==> src/rtl/bfloat_mult_norm.sv <==
// bfloat16 multiplier back end: normalize, round, exponent bias and specials over a 2-stage valid/ready pipeline.
// Define BFLOAT_NORM_RNE_EN for round-to-nearest-even; otherwise the mantissa is truncated.
module bfloat_mult_norm #(
  parameter int EXP_BIAS = 127
) (
  input  logic        clk,
  input  logic        rst,
  input  logic        in_valid,
  output logic        in_ready,
  input  logic        in_sign_a,
  input  logic        in_sign_b,
  input  logic [7:0]  in_exp_a,
  input  logic [7:0]  in_exp_b,
  input  logic [15:0] in_man_prod,
  input  logic        in_nan,
  output logic        out_valid,
  input  logic        out_ready,
  output logic [15:0] out_result,
  output logic        out_ovf,
  output logic        out_unf
);

  logic               r_s1_valid;
  logic               r_s1_sign;
  logic               r_s1_zero;
  logic               r_s1_inf;
  logic               r_s1_nan;
  logic signed [9:0]  r_s1_esum;
  logic [15:0]        r_s1_prod;

  logic               r_out_valid;
  logic [15:0]        r_out_result;
  logic               r_out_ovf;
  logic               r_out_unf;

  logic               w_s2_adv;
  logic               w_in_ready;
  logic               w_zero;
  logic               w_inf;
  logic signed [9:0]  w_esum;

  logic [6:0]         w_m;
  logic [6:0]         w_m_r;
  logic               w_carry;
  logic               w_rup;
  logic signed [9:0]  w_e;
  logic signed [9:0]  w_e_r;
  logic [15:0]        w_result;
  logic               w_ovf;
  logic               w_unf;

  assign w_s2_adv   = !r_out_valid || out_ready;
  assign w_in_ready = !r_s1_valid || w_s2_adv;

  assign w_zero = (in_exp_a == 8'd0) || (in_exp_b == 8'd0);
  assign w_inf  = (in_exp_a == 8'hFF) || (in_exp_b == 8'hFF);
  // Zero-extended sum fits 10-bit signed range (-127..383) without wrap.
  assign w_esum = signed'({2'b00, in_exp_a} + {2'b00, in_exp_b} - 10'(EXP_BIAS));

  always_ff @(posedge clk) begin
    if (rst) begin
      r_s1_valid <= 1'b0;
      r_s1_sign  <= 1'b0;
      r_s1_zero  <= 1'b0;
      r_s1_inf   <= 1'b0;
      r_s1_nan   <= 1'b0;
      r_s1_esum  <= '0;
      r_s1_prod  <= '0;
    end else if (w_in_ready) begin
      r_s1_valid <= in_valid;
      if (in_valid) begin
        r_s1_sign <= in_sign_a ^ in_sign_b;
        r_s1_zero <= w_zero;
        r_s1_inf  <= w_inf;
        r_s1_nan  <= in_nan || (w_inf && w_zero);
        r_s1_esum <= w_esum;
        r_s1_prod <= in_man_prod;
      end
    end
  end

`ifdef BFLOAT_NORM_RNE_EN
  logic w_g;
  logic w_s;
  always_comb begin
    w_g   = r_s1_prod[15] ? r_s1_prod[7] : r_s1_prod[6];
    w_s   = r_s1_prod[15] ? (|r_s1_prod[6:0]) : (|r_s1_prod[5:0]);
    w_rup = w_g && (w_s || w_m[0]);
  end
`else
  logic w_unused_lo;
  assign w_unused_lo = ^r_s1_prod[6:0];
  assign w_rup       = 1'b0;
`endif

  always_comb begin
    w_m      = r_s1_prod[15] ? r_s1_prod[14:8] : r_s1_prod[13:7];
    w_e      = r_s1_prod[15] ? (r_s1_esum + 10'sd1) : r_s1_esum;
    // Mantissa carry-out on 7F+1 wraps m_r to 0 and bumps the exponent.
    {w_carry, w_m_r} = {1'b0, w_m} + {7'd0, w_rup};
    w_e_r    = w_e + signed'({9'd0, w_carry});
    w_result = {r_s1_sign, w_e_r[7:0], w_m_r};
    w_ovf    = 1'b0;
    w_unf    = 1'b0;
    if (r_s1_nan) begin
      w_result = 16'h7FC0;
    end else if (r_s1_inf) begin
      w_result = {r_s1_sign, 8'hFF, 7'h00};
    end else if (r_s1_zero) begin
      w_result = {r_s1_sign, 15'h0000};
    end else if (w_e_r >= 10'sd255) begin
      w_result = {r_s1_sign, 8'hFF, 7'h00};
      w_ovf    = 1'b1;
    end else if (w_e_r <= 10'sd0) begin
      w_result = {r_s1_sign, 15'h0000};
      w_unf    = 1'b1;
    end
  end

  always_ff @(posedge clk) begin
    if (rst) begin
      r_out_valid  <= 1'b0;
      r_out_result <= '0;
      r_out_ovf    <= 1'b0;
      r_out_unf    <= 1'b0;
    end else if (w_s2_adv) begin
      r_out_valid <= r_s1_valid;
      if (r_s1_valid) begin
        r_out_result <= w_result;
        r_out_ovf    <= w_ovf;
        r_out_unf    <= w_unf;
      end
    end
  end

  assign in_ready   = w_in_ready;
  assign out_valid  = r_out_valid;
  assign out_result = r_out_result;
  assign out_ovf    = r_out_ovf;
  assign out_unf    = r_out_unf;

endmodule
==> config.mk <==
export PLATFORM = ihp-sg13g2
export DESIGN_NAME = bfloat_mult_norm
export DESIGN_NICKNAME = d
export VERILOG_FILES = /design/src/rtl/bfloat_mult_norm.sv
export SDC_FILE = /design/constraint.sdc
export NUM_CORES = 1
export LEC_CHECK = 0
export ABC_AREA = 1
export BUFFER_PORTS_ARGS = -buffer_cell sg13g2_buf_4
export CAP_MARGIN = 10
export CORE_ASPECT_RATIO = 1.4
export CORE_UTILIZATION = 38
export DETAILED_ROUTE_END_ITERATION = 6
export PLACE_DENSITY_LB_ADDON = 0.2
export SYNTH_ARGS = -nofsm -noshare
export SYNTH_HDL_FRONTEND = slang
export SYNTH_SLANG_ARGS = --single-unit
==> constraint.sdc <==
create_clock -name clk -period 1.7 [get_ports clk]
set_input_delay 0.34 -clock clk [delete_from_list [all_inputs] [get_ports clk]]
set_output_delay 0.34 -clock clk [all_outputs]
set_load 0.03 [all_outputs]
Yosys cells after proc, flatten, opt, wreduce, memory -nomap -nowiden
Cells that the tools add are included.
{"block": "word_totals", "input_bits": 39, "regBits": 50, "wordCells": 47, "out_inout_bits": 20}
{"block": "op_classes", "order_cmp": 2, "add_sub_neg": 3, "reduce_logical": 12, "n_eq_ne": 2, "bitwise": 1, "mux": 16}
{"op": "$mux 15", "n": 4}
{"op": "$eq 8x8->1 const B", "n": 2}
{"op": "$logic_not 8->1", "n": 2}
{"op": "$mux 16", "n": 1}
{"op": "$add 10x2->10 const B", "n": 1}
{"op": "$ge 10x9->1 const B", "n": 1}
{"op": "$le 10x1->1 const B", "n": 1}
{"op": "$mux 10", "n": 1}
{"op": "$sub 9x7->10 const B", "n": 1}
{"op": "$add 8x8->9", "n": 1}
{"op": "$mux 1", "n": 9}
{"op": "$mux 7", "n": 1}
{"op": "$logic_or 1x1->1", "n": 5}
{"op": "$reduce_and 2->1", "n": 2}
{"op": "$logic_not 1->1", "n": 2}
{"op": "$logic_and 1x1->1", "n": 1}
{"op": "$xor 1x1->1", "n": 1}

Longest topological paths before layout
Gate-level depths: netlist (run 1).
{"block": "depth", "word_depth": 8, "ltp_mapped": 15, "depth_no_buf": 15}

Least setup slack after synthesis (run 1)
Ideal clock, no wire load.
{"block": "synth_timing", "kind": "reg-to-reg", "start": "register r_s1_prod[15]", "end": "register r_out_result[0], in the netlist out_result[0]", "stages_incl_launch_ff": 13, "arrival_time_ns": 1.419, "path_buffers": 1, "path_slack_ns": 0.159, "path_cell_list": "dfrbpq_1 > buf_8 > nand2_2 > nor3_2 > nand3_1 > nor2b_2 > nand3_1 > xnor2_1 > inv_4 > nand3_1 > nor3_1 > nor2b_1 > nor2_1"}
{"block": "synth_between", "elab_chain_cells": 7, "word_cells_on_any_way": 9, "classes_between": "2 x order compare; 7 x mux"}
{"item": "start, declared", "line": "29", "rtl": "logic [15:0] r_s1_prod;"}
{"item": "start signal, assigned", "line": "77", "rtl": "r_s1_prod <= in_man_prod;"}
{"item": "$mux 10", "line": "98", "rtl": "w_e = r_s1_prod[15] ? (r_s1_esum + 10'sd1) : r_s1_esum;"}
{"item": "$le 10x1->1", "line": "114", "rtl": "end else if (w_e_r <= 10'sd0) begin"}
{"item": "$mux 15", "line": "114"}
{"item": "$mux 15 (*)", "line": "111", "rtl": "end else if (w_e_r >= 10'sd255) begin"}
{"item": "$mux 15 (*)", "line": "109", "rtl": "end else if (r_s1_zero) begin"}
{"item": "$mux 15 (*)", "line": "107", "rtl": "end else if (r_s1_inf) begin"}
{"item": "$mux 16 (*)", "line": "105", "rtl": "if (r_s1_nan) begin"}
{"item": "end signal, assigned", "line": "129", "rtl": "r_out_result <= w_result;"}
{"item": "end, declared", "line": "32", "rtl": "logic [15:0] r_out_result;"}
Mark *: on every way between the ends. The rest lies on a longest branch, timed or not.
A chain may end at the register's enable or synchronous reset.

Worst setup path in the final report (run 1)
Ends and elaborated chain as after synthesis.

==> flow_summary.yaml, run 1 <==
run_status:
  status: "finished clean"
clocking:
  cts_buffers: 9
  path_clk_slew_ns: 0.05
  cts_num_sinks: 43
  cts_buffer_depth: 2
  clkLatencyLatePin_ns: 0.23
  cts-root-buf: "buf_4"
  cts_tree: "done"
  htreeDepth: 3
floorplanning:
  die_x_um: 127.7
  initial_core_util: 0.3973
  die-area_sq_um: 21030
  n_tap_cell: 0
  core_sq_um: 11500
  die_h_um: 164.7
  rows: 33
  io_pins: 59
global_routing:
  grt_pass1_vias: 2279
  grt_pass1_wl_mm: 13.16
  grt_usage: 0.05633
  use_metal4: 0
  top_usage_layer: "Metal2"
  grt_start_max_net_pins: 9
  metal2_usage: 0.1496
  antenna_found_initial: 0
  use_metal3: 0.08330
  grt-ovfl-total: 0
timing:
  tightest_slew_ns: 0.2408
  max_freq_mhz: 641.3
  skew_ns: 0.006712
  min_period_over_period: 0.9172
  setup_violations: 0
  fin_tns_setup_ns: 0
  period_minus_slack_ns: 1.559
  drv_fanout: 0
  slew_viol_final: 0
  max-slew-margin-rel: 0.9039
  hold_violations: 0
critical_path:
  crit_path_end_kind: "flip-flop"
  path_max_fanout: 7
  crit_arrival_ns: 1.66
  critPathRequiredTime_ns: 1.80
  worstSetupStartpointType: "flip-flop"
  path_class: "flip-flop to flip-flop"
  reg2reg_slack_ns: 0.14
final_layout:
  final_cells: 444
  final_cell_mix: "60 x buf_4, 50 x nand2_1, 43 x o21ai_1, 43 x tiehi, 41 x dfrbpq_1"
  nNetsFinal: 480
  area_growth_pct: 28.88
  final_common_cell: "buf_4"
  antenna_cells: 0
  drive_gt1_frac: 0.1577
logic_synthesis:
  synth_seq_area_share: 0.4613
  yosys.area.top_type: "dfrbpq_1"
  synth.distinct_cells: 25
  synth_top_area_share: 0.4613
  synth-seq-cells: 43
  syn_inst: 321
  yosys-top-cells-area: "dfrbpq_1 46%, o21ai_1 8.5%, nand2_1 8.1%"
  synth_area_sq_um: 4567
  yosysWarnings: 1
  avgSynthCellArea_sq_um: 14.23
pwr:
  power.total_mw: 2.250
  p_switching_uw: 446.9
  p_seq_frac: 0.655
  power_frac_comb: 0.154
  peakVddDrop_mv: 2.837
  leakage_nw: 372.7
  power_density_nw_per_um2: 382.3
  p_clk_frac: 0.191
  intPower_mw: 1.803
  sw_frac_of_total: 0.1986
route:
  ant_nets: 0
  vias_per_cell: 5.043
  drc_errors: 0
  num_vias: 2239
  drt-initial-drc-count: 68
  wl_mm: 8.045
  drt-pass1-iter-count: 4
  wl_per_cell_um: 18.12
placement:
  dp.cells: 425
  place.gp.congestion: 0.5100
  numPortBuffers: 51
  dp_hpwl_mm: 6.556
run:
  maxCapViolCount: 0
worst_hold_path:
  min_path_type: "input port to flip-flop"
cell type report:
| cell class | instances | area [sq um] |
|---|---|---|
| Inverter | 32 | 179.6 |
| Clock inverter | 5 | 27.22 |
| Sequential cell | 43 | 2110 |
| Multi-Input combinational cell | 232 | 2174 |
| Clock buffer | 9 | 130.6 |
| Tie cell | 43 | 312.1 |
| Fill cell | 714 | 5610 |
| Timing Repair Buffer | 80 | 952.6 |
path summary, 6_finish.rpt:
kind / to / startpoint / cells past startpoint
setup / recovery: out_result[0]$_SDFFE_PP0P_ / r_s1_prod[15]$_SDFFE_PP0P_ / 12
setup reg to reg: out_result[0]$_SDFFE_PP0P_ / r_s1_prod[15]$_SDFFE_PP0P_ / 12
hold reg to reg: r_s1_sign$_SDFFE_PP0P_ / r_s1_sign$_SDFFE_PP0P_ / 2
hold / removal: r_s1_valid$_SDFFE_PP0P_ / rst / 2
Yosys cell counts (all sizes together):
| cell type | count |
|---|---|
| nand3b | 1 |
| a221oi | 1 |
| a21o | 2 |
| xnor2 | 17 |
| nand2b | 8 |
| nor2b | 9 |
| or4 | 1 |
| nand4 | 5 |
| nand2 | 53 |
| buf | 13 |
| nor4 | 3 |
| o21ai | 43 |
| xor2 | 8 |
| inv | 32 |
| tiehi | 1 |
| nor3 | 9 |
| nor2 | 20 |
| nand3 | 13 |
| dfrbpq | 43 |
| a21oi | 39 |
power groups by stage:
stage,logic [mW],registers (mW),clock network (mW)
detailed placement,0.342,1.49,0
global route,0.391,1.48,0.483
global placement,0.339,1.49,0
floorplan,0.201,1.50,0
finish,0.347,1.47,0.430
CTS,0.344,1.47,0.447
stage by stage:
step | hold slack (ns) | setup slack, ns | utilization | area [sq um]
after floorplan | 0.2661 | 0.1586 | - | 4872
after global placement | 0.2787 | 0.1122 | 0.4937 | 5675
after detailed placement | 0.2804 | 0.06966 | 0.4937 | 5675
after CTS | 0.2541 | 0.04852 | 0.5074 | 5833
after global routing | 0.2419 | -0.003923 | 0.5120 | 5886
final | 0.2629 | 0.1407 | 0.5120 | 5886
cells by family (layout without fill, tap and decap cells):
family	Yosys count	in the layout	synth area share
buffers and inverters	45	126	0.06357
AND/OR/NAND/NOR	122	122	0.2225
XOR/XNOR	25	25	0.07946
other	1	43	0.001589
AO/OA/AOI/OAI	85	85	0.1716
flip-flops	43	43	0.4613
sequential cells by signal, summed over array words and instances, names as in the netlist:
register	count
r_s1_sign	1
r_s1_prod	9
r_s1_esum	10
out_unf	1
r_s1_zero	1
out_ovf	1
r_s1_nan	1
out_result	16
r_s1_valid	1
out_valid	1
r_s1_inf	1
routing by layer:
layer	vias to the layer above	wire length (um)
Metal5	-	0
Metal2	915	4632
Metal4	0	134
Metal3	25	3277
Metal1	1299	-
worst max-delay path: stages (launching register included):
cell and delay (ns):
dfrbpq_2 0.21, nand2_2 0.08, nor3_2 0.12, nand3_1 0.13, nor2b_2 0.09, nand3_1 0.13
xnor2_1 0.19, inv_4 0.07, nand3_1 0.08, buf_2 0.12, nor3_1 0.10, nor2b_1 0.05
nor2_1 0.05
repair_timing:
action / in CTS / in global routing
gates resized for setup: 0 / 5
setup buffers: 0 / 5
setup endpoints to repair: 0 / 12
hold buffers: 0 / 0
No activity file was read; power rests on OpenSTA's default activity.
==> run 2: changes to the inputs <==
--- a/config.mk
+++ b/config.mk
@@ -9,7 +9,7 @@
 export BUFFER_PORTS_ARGS = -buffer_cell sg13g2_buf_4
 export CAP_MARGIN = 10
 export CORE_ASPECT_RATIO = 1.4
-export CORE_UTILIZATION = 38
+export CORE_UTILIZATION = 30
 export DETAILED_ROUTE_END_ITERATION = 6
 export PLACE_DENSITY_LB_ADDON = 0.2
 export SYNTH_ARGS = -nofsm -noshare
==> run 2 against run 1 <==
- sequential share of layout area decreased by 0.62 points
- die area increased by 20%
- clock skew shrank 0.0039 ns
- clock-buffer cell count did not move
==> flow_summary.yaml, run 2 (synthesis gave the netlist of run 1 again) <==
global_routing:
  grt_pass1_vias: 2371
  grt_pass1_wl_mm: 13.69
  grt_start_max_net_pins: 9
  antenna_found_initial: 0
  grt_usage: 0.04761
  grt-ovfl-total: 0
final_layout:
  post-route-util: 0.4014
  largest_reg_flops: 16
  final_cells: 442
  antenna_cells: 0
  drive_gt1_frac: 0.1629
  final_cell_mix: "52 x buf_4, 50 x nand2_1, 43 x o21ai_1, 43 x dfrbpq_1, 43 x tiehi"
  final_common_cell: "buf_4"
  area_growth_pct: 30.91
  fillCellCount: 1005
  nNetsFinal: 478
placement:
  dp_hpwl_mm: 6.845
  numPortBuffers: 51
  place.gp.congestion: 0.5080
  dp.cells: 423
route:
  vias_per_cell: 5.041
  drt-initial-drc-count: 52
  drc_errors: 0
  wl_mm: 8.313
  drt-pass1-iter-count: 4
  num_vias: 2228
  wl_per_cell_um: 18.81
  ant_nets: 0
floorplanning:
  rows: 38
  die_x_um: 139.3
  die_h_um: 181.0
  n_tap_cell: 0
  core_sq_um: 14890
  initial_core_util: 0.3067
  die-area_sq_um: 25210
  io_pins: 59
worst_hold_path:
  hold_start: "r_s1_sign$_SDFFE_PP0P_"
  min_to: "r_s1_sign$_SDFFE_PP0P_"
  hold_path_depth: 2
  min_path_type: "flip-flop to flip-flop"
timing:
  max_freq_mhz: 642.5
  drv_fanout: 0
  period_minus_slack_ns: 1.556
  tightest_slew_ns: 0.2489
  min_period_over_period: 0.9155
  skew_ns: 0.002768
  fin_tns_setup_ns: 0
  slew_viol_final: 0
  max-slew-margin-rel: 0.9007
  setup_violations: 0
  hold_violations: 0
critical_path:
  worst-r2r-cell-count: 13
  cpMostUsedCell: "nand3_1"
  crit_arrival_ns: 1.61
  path_cells: "nand2_2, nor3_2, nand3_1, nor2b_2, nand3_1, nand2b_1, nand2_2, inv_1, nand3_1, buf_4, nor3_1, nor2b_1, nor2_1"
  cpPeakStageDelay_ns: 0.22
  path_max_fanout: 7
  r2r_start: "r_s1_esum[1]$_SDFFE_PP0P_"
  reg2reg_slack_ns: 0.14
  crit_slowest_cell: "dfrbpq_1"
  critPathRequiredTime_ns: 1.75
  worstSetupStartpointType: "flip-flop"
  path_class: "flip-flop to flip-flop"
  crit_path_end_kind: "flip-flop"
  r2r-end: "out_result[4]$_SDFFE_PP0P_"
pwr:
  leakage_nw: 577.4
  peakVddDrop_mv: 3.788
  power_density_nw_per_um2: 416.3
clocking:
  cts_num_sinks: 43
  cts_buffers: 9
  cts_hold_buffers: 0
  clkLatencyLatePin_ns: 0.17
  path_clk_slew_ns: 0.03
  htreeDepth: 3
  cts-root-buf: "buf_8"
  cts_buffer_depth: 2
  cts_tree: "done"
run_status:
  status: "finished clean"
run:
  maxCapViolCount: 0
## run 2: cell types whose count changed in the layout (fill, tap and decap cells not counted), sizes merged
cell / delta
buf: -2
## run 2: cell type report
class                      instances  area, sq um  share of cell area
clock buffer                       9        212.3             0.03551
inverter                          32        179.6             0.03005
clock inverter                     5        27.22            0.004552
tie                               43        312.1             0.05220
multi-input combinational        232         2195              0.3672
timing repair buffer              78        945.3              0.1581
sequential                        43         2107              0.3524
## run 2: power breakdown
group,switching (mW),internal (mW)
Sequential,0.0281,1.45
Clock,0.265,0.398
Combinational,0.194,0.155
## run 2: worst max-delay path, delay by kind of cell (launching register included)
kind	cells	cell delay, ns
DFF	1	0.22
buffers and inverters	2	0.17
and+or+nand+nor	11	1.04
## run 2: per-stage QoR
step | area, sq um | power [mW] | hold WS, ns | setup WS [ns]
6_report | 5978 | 2.489 | 0.2887 | 0.1437
5_1_grt | 5978 | 2.599 | 0.3027 | -0.02015
4_1_cts | 5902 | 2.507 | 0.2941 | 0.06985
3_5_place_dp | 5663 | 1.833 | 0.2853 | 0.07093
3_3_place_gp | 5663 | 1.830 | 0.2767 | 0.1086
2_1_floorplan | 4872 | 1.703 | 0.2661 | 0.1586
## run 2: worst max-delay path by stage
stage                                     from  depth (start not counted)  slack, ns                         end
floorplan           r_s1_prod[15]$_SDFFE_PP0P_                         12       0.16  out_result[0]$_SDFFE_PP0P_
global placement     r_s1_esum[0]$_SDFFE_PP0P_                         12       0.11  out_result[3]$_SDFFE_PP0P_
detailed placement   r_s1_esum[0]$_SDFFE_PP0P_                         13       0.07  out_result[2]$_SDFFE_PP0P_
CTS                  r_s1_esum[0]$_SDFFE_PP0P_                         12       0.07  out_result[2]$_SDFFE_PP0P_
global route         r_s1_esum[2]$_SDFFE_PP0P_                         13      -0.02  out_result[2]$_SDFFE_PP0P_
finish               r_s1_esum[1]$_SDFFE_PP0P_                         13       0.14  out_result[4]$_SDFFE_PP0P_
## run 2: per-layer routing
layer / global-route usage / vias to the layer above / wire length [um]
Metal1: - / 1297 / -
Metal2: 0.1239 / 921 / 4803
Metal3: 0.07252 / 10 / 3457
Metal4: 0 / 0 / 51
Metal5: 0 / - / 0
## run 2: timing repair
item,in CTS,in global routing
endpoints found under the setup margin,0,10
setup buffers,0,5
resized for setup,0,7
